### src/rtl/cpu_control.sv
// rtl/cpu_control.sv - fetch/decode/execute sequencer for the 8-bit CPU
//
// Purpose: steps FETCH -> DECODE -> EXEC once per instruction (3 cycles),
// reading instructions from a synchronous program ROM. It produces register
// file write data with a small ALU and keeps the PC, zero flag and carry flag.
//
// Ports:
//   clk, rst          clock, asynchronous active-high reset
//   start             begin execution from PC=0 (only honoured in IDLE)
//   instr_in          ROM data, [7:4] opcode, [ADDR_W-1:0] operand
//   A_reg, B_reg      current register file A/B values
//   pc_addr           ROM address (the PC)
//   write_a/b/o       one-hot register file write strobes (EXEC only)
//   C_in              register file write data (0 outside EXEC)
//   zero_flag         result of last ADD/SUB was zero
//   carry_flag        carry (ADD) or borrow (SUB) of last ADD/SUB
//   busy, halted      status: busy in FETCH/DECODE/EXEC, halted in HALT
module cpu_control #(
  parameter int DATA_W = 8,
  parameter int ADDR_W = 4
) (
  input  logic              clk,
  input  logic              rst,
  input  logic              start,
  input  logic [7:0]        instr_in,
  input  logic [DATA_W-1:0] A_reg,
  input  logic [DATA_W-1:0] B_reg,
  output logic [ADDR_W-1:0] pc_addr,
  output logic              write_a,
  output logic              write_b,
  output logic              write_o,
  output logic [DATA_W-1:0] C_in,
  output logic              zero_flag,
  output logic              carry_flag,
  output logic              busy,
  output logic              halted
);

  typedef enum logic [2:0] {
    S_IDLE,
    S_FETCH,
    S_DECODE,
    S_EXEC,
    S_HALT
  } state_t;

  localparam logic [3:0] OP_NOP = 4'h0;
  localparam logic [3:0] OP_LDA = 4'h1;
  localparam logic [3:0] OP_LDB = 4'h2;
  localparam logic [3:0] OP_ADD = 4'h3;
  localparam logic [3:0] OP_SUB = 4'h4;
  localparam logic [3:0] OP_OUT = 4'h5;
  localparam logic [3:0] OP_JMP = 4'h6;
  localparam logic [3:0] OP_JZ  = 4'h7;
  localparam logic [3:0] OP_JC  = 4'h8;
  localparam logic [3:0] OP_HLT = 4'hF;

  state_t            state, state_nxt;
  logic [ADDR_W-1:0] pc, pc_nxt;
  logic [7:0]        ir;
  logic              zero_nxt, carry_nxt;

  logic [3:0]        opcode;
  logic [ADDR_W-1:0] operand;
  logic [DATA_W-1:0] imm;
  logic [DATA_W:0]   sum;
  logic [DATA_W:0]   diff;

  assign opcode  = ir[7:4];
  assign operand = ir[ADDR_W-1:0];
  assign imm     = {{(DATA_W-ADDR_W){1'b0}}, operand};

  // One extra bit on each operand: the top bit of the sum is the carry, and
  // the top bit of the difference is the borrow (set exactly when A < B).
  assign sum  = {1'b0, A_reg} + {1'b0, B_reg};
  assign diff = {1'b0, A_reg} - {1'b0, B_reg};

  assign pc_addr = pc;
  assign busy    = (state == S_FETCH) || (state == S_DECODE) || (state == S_EXEC);
  assign halted  = (state == S_HALT);

  always_ff @(posedge clk or posedge rst) begin
    if (rst) begin
      state      <= S_IDLE;
      pc         <= '0;
      ir         <= '0;
      zero_flag  <= 1'b0;
      carry_flag <= 1'b0;
    end else begin
      state      <= state_nxt;
      pc         <= pc_nxt;
      zero_flag  <= zero_nxt;
      carry_flag <= carry_nxt;
      // ROM data for the address presented in FETCH is valid during DECODE.
      if (state == S_DECODE) begin
        ir <= instr_in;
      end
    end
  end

  always_comb begin
    state_nxt = state;
    pc_nxt    = pc;
    zero_nxt  = zero_flag;
    carry_nxt = carry_flag;
    write_a   = 1'b0;
    write_b   = 1'b0;
    write_o   = 1'b0;
    C_in      = '0;

    case (state)
      S_IDLE: begin
        if (start) begin
          state_nxt = S_FETCH;
        end
      end
      S_FETCH: state_nxt = S_DECODE;
      S_DECODE: state_nxt = S_EXEC;
      S_EXEC: begin
        state_nxt = S_FETCH;
        pc_nxt    = pc + ADDR_W'(1);
        case (opcode)
          OP_NOP: ;
          OP_LDA: begin
            C_in    = imm;
            write_a = 1'b1;
          end
          OP_LDB: begin
            C_in    = imm;
            write_b = 1'b1;
          end
          OP_ADD: begin
            C_in      = sum[DATA_W-1:0];
            write_a   = 1'b1;
            carry_nxt = sum[DATA_W];
            zero_nxt  = (sum[DATA_W-1:0] == '0);
          end
          OP_SUB: begin
            C_in      = diff[DATA_W-1:0];
            write_a   = 1'b1;
            carry_nxt = diff[DATA_W];
            zero_nxt  = (diff[DATA_W-1:0] == '0);
          end
          OP_OUT: begin
            C_in    = A_reg;
            write_o = 1'b1;
          end
          OP_JMP: pc_nxt = operand;
          // Conditional jumps test the flags as they stood before this EXEC.
          OP_JZ: begin
            if (zero_flag) begin
              pc_nxt = operand;
            end
          end
          OP_JC: begin
            if (carry_flag) begin
              pc_nxt = operand;
            end
          end
          OP_HLT: begin
            state_nxt = S_HALT;
            pc_nxt    = pc;
          end
          default: ;
        endcase
      end
      S_HALT: state_nxt = S_HALT;
      default: state_nxt = S_IDLE;
    endcase
  end

endmodule

### config.mk
export PLATFORM = ihp-sg13g2
export DESIGN_NAME = cpu_control
export DESIGN_NICKNAME = d
export VERILOG_FILES = /design/src/rtl/cpu_control.sv
export SDC_FILE = /design/constraint.sdc
export NUM_CORES = 1
export LEC_CHECK = 0
export CAP_MARGIN = 10
export CORE_MARGIN = 20
export CORE_UTILIZATION = 40
export DETAILED_ROUTE_END_ITERATION = 8
export DONT_BUFFER_PORTS = 1
export SYNTH_ARGS = -nofsm -noshare
export SYNTH_HDL_FRONTEND = slang
export SYNTH_SLANG_ARGS = --single-unit
### constraint.sdc
create_clock -name clk -period 2.3 [get_ports clk]
set_input_delay 0.46 -clock clk [delete_from_list [all_inputs] [get_ports clk]]
set_output_delay 0.46 -clock clk [all_outputs]
set_load 0.02 [all_outputs]
==> results.tsv, run 1 <==
stage	metric	value	unit
route	wl	7.99	mm
die	io_pins	46	
sta	fmax	456	MHz
place	pre_cts_slack	81.8	ps
route	wl_per_cell	26.6	um
route	ant_nets	0	
critical_path	worst_r2r_endpoint	zero_flag$_DFFE_PP0P_	
die	tap_cells	0	
sta	fin_crit_sh	95.3	%
critical_path	worstSetupEndpointType	primary output	
route	via_count	1993	
clocking	ctsResizeCount	0	
sta	max-slew-margin-rel	81.5	%
synth	synth_ff_type	dfrbpq_1	
status	status	finished, final reports clean	
sta	tightest_slew	464	ps
clocking	cts_made_buffers	5	
global_route	grt_pass1_wl	12.6	mm
layout	diodes	0	
sta	worst_clock_skew	2.99	ps
min_path	whs_path_depth	1	
power	power.switching	0.000597	W
sta	layout_min_cycle_time	2190	ps
clocking	clkLatencyLatePin	180	ps
synth	yosysMostFrequentCell	a21oi_1	
synth	syn_inst	286	
critical_path	worstSetupStartpointType	input pin	
power	combPwrFrac	42.8	%
critical_path	crit_required	1840	ps
critical_path	worstPathMaxFanout	7	
sta	tns	0	ps
route	drcViolationCount	0	
power	p_clk_share	10.0	%
place	io_buffers	0	
critical_path	reg2reg_depth	8	
synth	synth_top_area_share	24.2	%
global_route	grt_pass1_vias	1959	
route	drt-metal2-wl	4.29	mm
synth	ys_ff_latch	17	
route	vias_per_cell	6.64	
min_path	min-delay-start	state[2]$_DFFE_PP0P_	
synth	yosysWarnings	1	
synth	yosys.area.top_type	dfrbpq_1	
layout	drive_above_1_share	3.67	%
route	wl_metal4	190	um
min_path	hold_path_class	reg2reg	
synth	post_synth_most_frequent_cells	a21oi_1, nor2_1, nand2_1	
place	dpl.hpwl	6.58	mm
power	ir_drop	2.89	mV
critical_path	r2r-start	ir[6]$_DFFE_PP0P_	
route	firstDrtPassIters	4	
power	p_sw_share	38.2	%
power	p_leak	288	nW
die	die_width	133	um
clocking	cts-htree-levels	2	
die	core_area	0.00801	mm^2
min_path	whs_endpoint	state[0]$_DFFE_PP0P_	
sta	grt_setup_unrepaired	true	
synth	netlist_area	0.00344	mm^2
critical_path	arrival	1730	ps
synth	ys_types	30	
sta	setup_slack	108	ps
clocking	cts.hold.buffers_added	0	
die	dieArea	0.0176	mm^2
power	p_int	0.000964	W
route	metal3WireLength	3.51	mm
place	gp_congestion	0.506	
power	seq_power_share	47.3	%
clocking	clock-sinks	17	
sta	drv_fanout	0	
layout	area_growth	3.22	%
sta	timing.final.max_slew_violations	0	
clocking	clk_path_buf_depth	2	
clocking	cts_tree	built	
layout	fin_cells	300	
clocking	cts-root-buf	buf_4	
critical_path	rrSetupSlack	570	ps
sta	hold_viol_final	0	
clocking	path_clk_slew	40	ps
job	drv_cap	0	
synth	synth_nets	313	
global_route	antenna_found_initial	0	
layout	final_util	44.3	%
layout	finalNetCount	326	
synth	synthTopCellsByArea	dfrbpq_1, a21oi_1, nor2_1	
global_route	grt_overflow	0	
route	drt_iter0_drc	132	
place	place_inst	289	
sta	finalSetupViolations	0	
global_route	grt_max_degree	13	
critical_path	path_class	in2out	
global_route	grt_util_all_layers	6.21	%
die	rows	23	
power	pwr_density_cell	439	mW/mm^2
die	die_h	133	um
die	initial_core_util	43.0	%
synth	synth-seq-area-share	24.2	%
synth	syn_area_per_cell	12.0	um^2
-- per-stage QoR --
stage	cell area [um^2]	hold slack (ps)	power, W
2_1_floorplan	3440	264	0.00124
6_report	3550	303	0.00156
3_3_place_gp	3440	289	0.00140
5_1_grt	3550	314	0.00167
3_5_place_dp	3440	291	0.00141
4_1_cts	3530	304	0.00157
-- sequential cells by signal (all words and copies together) (netlist names) --
| signal | flops |
|---|---|
| ir | 8 |
| zero_flag | 1 |
| pc_addr | 4 |
| carry_flag | 1 |
| state | 3 |
-- worst max-delay path by stage --
stage	endpoint	slack (ps)	depth (start not counted)	startpoint
floorplan	C_in[7]	200	10	A_reg[0]
global placement	C_in[6]	90	9	B_reg[1]
detailed placement	C_in[6]	80	9	B_reg[1]
CTS	C_in[6]	70	9	B_reg[1]
global route	C_in[6]	-30	11	B_reg[0]
finish	C_in[6]	110	9	B_reg[1]
-- power groups by stage --
stage	Clock (W)	Combinational (W)	Sequential, W
floorplan	0	0.000559	0.000684
global placement	0	0.000660	0.000743
detailed placement	0	0.000665	0.000744
CTS	0.000157	0.000670	0.000740
global route	0.000168	0.000744	0.000754
finish	0.000155	0.000668	0.000738
-- per-layer routing --
metal	GRT usage (%)	part of all wire [%]	vias up
Metal2	16.3	54	912
Metal1	-	-	1044
Metal4	0	2.4	0
Metal5	0	0	-
Metal3	9.42	44	37
-- cell type report --
class,instances,area (um^2)
multi-input combinational,245,2430
fill,524,4460
timing repair buffer,19,143
clock inverter,3,16.3
inverter,11,59.9
clock buffer,5,72.6
sequential,17,833
-- timing repair --
action / in CTS / in global routing
setup endpoints to repair: 0 / 2
endpoints found under the hold margin: 0 / 0
setup buffers: 0 / 3
-- worst max-delay path, stage by stage --
cell and delay (ps):
nand2b_1 100, a221oi_1 250, o21ai_1 180, a21o_1 200, nand2_2 90, xnor2_1 110
mux2_1 180, nand3_1 40, buf_1 120
-- cell families (layout without fill, tap and decap cells) --
logic type	after synthesis	in the layout	synth area share, %
AO/OA/AOI/OAI	72	72	21.0
XOR/XNOR	14	14	5.90
buffers and inverters	24	38	5.27
AND/OR/NAND/NOR	148	148	37.9
multiplexers	11	11	5.80
flip-flops	17	17	24.2
-- cell usage in the layout, fill, tap and decap left out --
cell      instances
nand2_2           1
nand3b_1          1
a221oi_1          8
nand2_1          27
or2_1             9
nor2_1           30
nand2b_1         12
mux2_1           11
inv_1            14
a22oi_1           8
nor2b_2           1
buf_2             3
o21ai_1          20
buf_4             5
xnor2_1           8
nand4_1           5
nor4_2            1
nor4_1            4
a21oi_1          33
nand3_1          19
a21o_1            3
or4_1             2
and3_1            4
buf_1            16
dfrbpq_1         17
xor2_1            6
and2_1           14
nor3_1            6
nor2b_1          12
(Power assumes the default switching activity.)
==> run 2, diff against run 1 <==
- CELL_PAD_IN_SITES_DETAIL_PLACEMENT: not set -> 1
- CELL_PAD_IN_SITES_GLOBAL_PLACEMENT: not set -> 2
- CORE_UTILIZATION: 40 -> 38
- PLACE_DENSITY_LB_ADDON: not set -> 0.1
==> results.tsv, run 2 (synthesis results as in run 1) <==
stage	metric	value	unit	change
die	die_width	135	um	+1.8%
sta	drv_fanout	0		unchanged
die	core_area	0.00858	mm^2	+7.1%
critical_path	arrival	1730	ps	about the same
layout	fin_cells	305		+1.7%
global_route	grtUsagemetal3	11.2	%	+1.8 points
job	drv_cap	0		unchanged
global_route	grt_pass1_wl	14.0	mm	+11%
sta	finalSetupViolations	0		unchanged
die	tap_cells	0		unchanged
critical_path	crit_required	1840	ps	about the same
min_path	whs_path_depth	1		unchanged
critical_path	worstPathMaxFanout	10		+3
sta	grt_setup_unrepaired	true		
layout	fillers	668		+27%
sta	fin_crit_sh	95.1	%	-0.17 points
layout	largest_reg_flops	8		unchanged
die	die_h	135	um	+1.8%
die	initial_core_util	40.1	%	-2.8 points
place	dpl.hpwl	7.31	mm	+11%
route	drcViolationCount	0		unchanged
route	vias_per_cell	6.62		-0.31%
layout	finalNetCount	331		+1.5%
status	status	finished, final reports clean		
critical_path	r2r-start	ir[6]$_DFFE_PP0P_		
layout	regMostFlops	ir		
critical_path	path_class	in2out		
critical_path	worstSetupStartpointType	input pin		
layout	final_common_cell	a21oi_1		
critical_path	rrSetupSlack	500	ps	-70 ps
global_route	grt_util_all_layers	6.80	%	+0.59 points
place	io_buffers	0		unchanged
min_path	whs_endpoint	state[0]$_DFFE_PP0P_		
die	io_pins	46		unchanged
sta	hold_ws	309	ps	+6.28 ps
place	place_inst	291		+0.69%
critical_path	reg2reg_depth	8		unchanged
sta	fmax	457	MHz	+0.18%
clocking	clk_path_buf_depth	2		unchanged
route	via_count	2020		+1.4%
critical_path	worst_r2r_endpoint	zero_flag$_DFFE_PP0P_		
clocking	cts_made_buffers	5		unchanged
sta	timing.final.max_slew_violations	0		unchanged
die	rows	24		+4.3%
layout	layout_common_cells	a21oi_1, nor2_1, nand2_1		
sta	setup_slack	112	ps	+4.00 ps
route	wl_per_cell	29.2	um	+9.5%
min_path	min-delay-start	state[2]$_DFFE_PP0P_		
global_route	antenna_found_initial	0		unchanged
min_path	hold_path_class	reg2reg		
clocking	cts-root-buf	buf_4		
critical_path	worstSetupEndpointType	primary output		
layout	diodes	0		unchanged
die	dieArea	0.0183	mm^2	+3.7%
power	p_leak	292	nW	+1.3%
sta	max-slew-margin-rel	80.1	%	-1.4 points
power	pwr_density_cell	440	mW/mm^2	+0.14%
power	design_power_total	0.00158	W	+1.4%
sta	layout_min_cycle_time	2190	ps	-4.00 ps
clocking	path_clk_slew	40	ps	about the same
route	firstDrtPassIters	4		unchanged
global_route	metal2_usage	16.7	%	+0.37 points
sta	worst_clock_skew	1.39	ps	-1.60 ps
clocking	clock-sinks	17		unchanged
clocking	clkLatencyLatePin	190	ps	about the same
sta	hold_viol_final	0		unchanged
sta	tightest_slew	499	ps	+34.3 ps
global_route	use_metal4	0	%	unchanged
place	pre_cts_slack	36.3	ps	-45.5 ps
layout	multiInputGateArea	0.00243	mm^2	+0.30%
power	ir_drop	2.60	mV	-10%
clocking	cts.hold.buffers_added	0		unchanged
global_route	grt_overflow	0		unchanged
route	drt_iter0_drc	101		-23%
global_route	top_usage_layer	Metal2		
clocking	cts_tree	built		
place	gp_congestion	0.510		+0.63%
route	ant_nets	0		unchanged
global_route	grt_pass1_vias	2088		+6.6%
global_route	grt_max_degree	13		unchanged
layout	drive_above_1_share	4.26	%	+0.60 points
route	wl	8.90	mm	+11%
layout	seqCellArea	833	um^2	unchanged
clocking	cts-htree-levels	2		unchanged
layout	area_growth	4.48	%	
[run 2: cell count changes in the layout (fill, tap and decap cells not counted), sizes merged]
cell	previous run	this run
buf	24	29
[run 2: how the worst max path moves through the flow]
stage | start | slack, ps | endpoint | cells after the start
after global routing | B_reg[0] | -40 | C_in[6] | 10
final | B_reg[0] | 110 | C_in[6] | 10
after global placement | B_reg[1] | 40 | C_in[6] | 9
after detailed placement | B_reg[0] | 40 | C_in[6] | 9
after CTS | B_reg[0] | 20 | C_in[6] | 9
after floorplan | A_reg[0] | 200 | C_in[7] | 10
[run 2: routing by layer]
layer / share of wire (%) / wire (um)
Metal4: 0.74 / 66
Metal2: 52 / 4660
Metal3: 47 / 4170
Metal5: 0 / 0
[run 2: area by class of cell]
type	count	area share [%]
clock buffer	5	2.02
clock inverter	3	0.454
inverter	11	1.66
multi-input combinational	245	67.7
sequential	17	23.2
timing repair buffer	24	4.99
[run 2: worst max-delay path: stages]
cell and delay (ps):
nor2b_2 120, a221oi_1 90, buf_2 100, o21ai_1 190
a21o_2 190, nand2_2 110, xnor2_1 140, mux2_1 150
nand3_1 70, buf_1 120
[run 2: metrics by stage]
step / util (%) / instance area [um^2] / TNS [ps]
after CTS: 41.3 / 3540 / 0
after floorplan: - / 3440 / 0
after detailed placement: 40.2 / 3450 / 0
after global placement: 40.2 / 3450 / 0
final: 41.9 / 3600 / 0
after global routing: 41.9 / 3600 / -67.3
[run 2: power by group]
part	internal [W]	switching [W]
sequential	0.000596	0.000137
combinational	0.000286	0.000405
clock	0.0000837	0.0000739
total	0.000966	0.000616
[run 2: what timing repair did]
item	4_1_cts	5_1_grt
setup endpoints to repair	0	3
resized for setup	0	3
setup buffers	0	6
==> run 3, diff against run 2 <==
- REMOVE_ABC_BUFFERS: not set -> 1
==> results.tsv, run 3 (synthesis results as in run 1) <==
stage	metric	value	unit	change
sta	setup_slack	128	ps	+16.2 ps
min_path	hold_path_class	reg2reg		
sta	worst_clock_skew	1.56	ps	+0.169 ps
job	drv_cap	0		unchanged
clocking	clkLatencyLatePin	190	ps	about the same
sta	tightest_slew	498	ps	-0.379 ps
critical_path	cp_common_cell	buf_2		
power	power.switching	0.000615	W	-0.18%
die	die_width	135	um	unchanged
sta	timing.final.max_slew_violations	0		unchanged
critical_path	crit_required	1840	ps	about the same
clocking	path_clk_slew	40	ps	about the same
route	ant_nets	0		unchanged
die	dieArea	0.0183	mm^2	unchanged
layout	regMostFlops	ir		
clocking	clk_path_buf_depth	2		unchanged
global_route	grt_pass1_vias	2164		+3.6%
sta	finalSetupViolations	0		unchanged
global_route	grt_pass1_wl	13.8	mm	-1.2%
place	gp_congestion	0.499		-2.1%
sta	hold_ws	311	ps	+2.24 ps
power	p_int	0.000969	W	+0.30%
global_route	grt_util_all_layers	6.71	%	-0.085 points
sta	grt_setup_unrepaired	true		
clocking	cts.hold.buffers_added	0		unchanged
power	design_power_total	0.00158	W	+0.11%
layout	area_growth	4.90	%	
critical_path	worstSetupEndpointType	primary output		
power	ir_drop	2.23	mV	-14%
clocking	cts_made_buffers	5		unchanged
critical_path	arrival	1710	ps	-20 ps
layout	finalNetCount	333		+0.60%
clocking	cts-root-buf	buf_4		
place	pre_cts_slack	22.6	ps	-13.7 ps
die	core_area	0.00858	mm^2	unchanged
route	wl_per_cell	28.7	um	-1.6%
sta	hold_viol_final	0		unchanged
clocking	clock-sinks	17		unchanged
global_route	antenna_found_initial	0		unchanged
route	via_count	1990		-1.5%
layout	fin_area	0.00361	mm^2	+0.40%
sta	layout_min_cycle_time	2170	ps	-16.2 ps
critical_path	path_class	in2out		
status	status	finished, final reports clean		
die	die_h	135	um	unchanged
power	combPwrFrac	43.4	%	-0.2 points
route	vias_per_cell	6.48		-2.1%
place	dpl.hpwl	7.24	mm	-0.96%
place	io_buffers	0		unchanged
critical_path	cpPeakStageDelay	180	ps	about the same
layout	drive_above_1_share	4.23	%	-0.028 points
power	p_clk_share	10.1	%	about the same
route	firstDrtPassIters	4		unchanged
sta	fin_crit_sh	94.4	%	-0.70 points
route	wl	8.82	mm	-0.91%
critical_path	worstSetupStartpointType	input pin		
critical_path	worstPathMaxFanout	10		unchanged
die	rows	24		unchanged
critical_path	crit_path_start	B_reg[0]		
sta	drv_fanout	0		unchanged
die	initial_core_util	40.1	%	unchanged
die	tap_cells	0		unchanged
layout	diodes	0		unchanged
clocking	cts_tree	built		
layout	final_util	42.1	%	+0.17 points
critical_path	path_cells	nor2b_2 -> a221oi_1 -> buf_2 -> o21ai_1 -> nand3_1 -> buf_2 -> buf_1 -> a221oi_1 -> nor3_1 -> a21oi_1 -> buf_2		
min_path	min-delay-start	state[2]$_DFFE_PP0P_		
route	drt_iter0_drc	72		-29%
power	pwr_density_cell	439	mW/mm^2	-0.29%
power	seq_power_share	46.5	%	about the same
sta	max-slew-margin-rel	80.1	%	about the same
layout	layout_common_cells	a21oi_1, nor2_1, nand2_1		
route	drcViolationCount	0		unchanged
power	p_leak	290	nW	-0.87%
sta	fmax	460	MHz	+0.75%
die	io_pins	46		unchanged
power	p_sw_share	38.8	%	-0.11 points
layout	largest_reg_flops	8		unchanged
layout	final_common_cell	a21oi_1		
critical_path	r2r-start	ir[6]$_DFFE_PP0P_		
global_route	grt_overflow	0		unchanged
clocking	cts-htree-levels	2		unchanged
global_route	grt_max_degree	13		unchanged
place	place_area	0.00345	mm^2	unchanged
critical_path	slowest_stage	o21ai_1		
[run 3: cell count changes in the layout (fill, tap and decap cells not counted), sizes merged]
cell / before / now
buf: 29 / 31
[run 3: final cells by class]
| class | instances | area, um^2 |
|---|---|---|
| clock inverter | 3 | 16.3 |
| multi-input combinational | 245 | 2430 |
| inverter | 11 | 59.9 |
| fill | 678 | 4970 |
| clock buffer | 5 | 72.6 |
| sequential | 17 | 833 |
| timing repair buffer | 26 | 196 |
[run 3: path summary, 6_finish.rpt]
check / to / depth (start not counted) / slack [ps]
setup / recovery: C_in[7] / 11 / 130
hold / removal: state[0]$_DFFE_PP0P_ / 1 / 310
setup reg to reg: zero_flag$_DFFE_PP0P_ / 8 / 580
hold reg to reg: state[0]$_DFFE_PP0P_ / 1 / 310
max in group asynchronous: ir[2]$_DFFE_PP0P_ / 2 / 1480
min in group asynchronous: ir[7]$_DFFE_PP0P_ / 1 / 520
[run 3: through the flow]
stage                     cells  setup TNS, ps
after floorplan             273              0
after global placement      291              0
after detailed placement    291              0
after CTS                   299              0
after global routing        307          -5.05
final                       307              0
[run 3: power by group through the flow]
stage,Clock (W),Combinational (W),Sequential [W]
3_5_place_dp,0,0.000683,0.000746
3_3_place_gp,0,0.000679,0.000745
6_report,0.000160,0.000687,0.000736
2_1_floorplan,0,0.000493,0.000718
4_1_cts,0.000161,0.000687,0.000741
5_1_grt,0.000176,0.000771,0.000755
[run 3: repair_timing]
| item | 4_1_cts | 5_1_grt |
|---|---|---|
| hold endpoints to repair | 0 | 0 |
| resized for setup | 0 | 2 |
| setup buffers | 0 | 8 |
| setup endpoints to repair | 0 | 4 |
[run 3: metal layers]
layer,GRT usage [%],routed length [um],vias to the layer above
Metal3,11.5,4190,8
Metal2,15.9,4600,925
Metal4,0,23,0
Metal5,0,0,-
Metal1,-,-,1057
[run 3: critical path: cells and delay by family]
family                 cells  cell delay [ps]
buffers and inverters      4              430
AND/OR/NAND/NOR            3              320
AO/OA/AOI/OAI              4              500
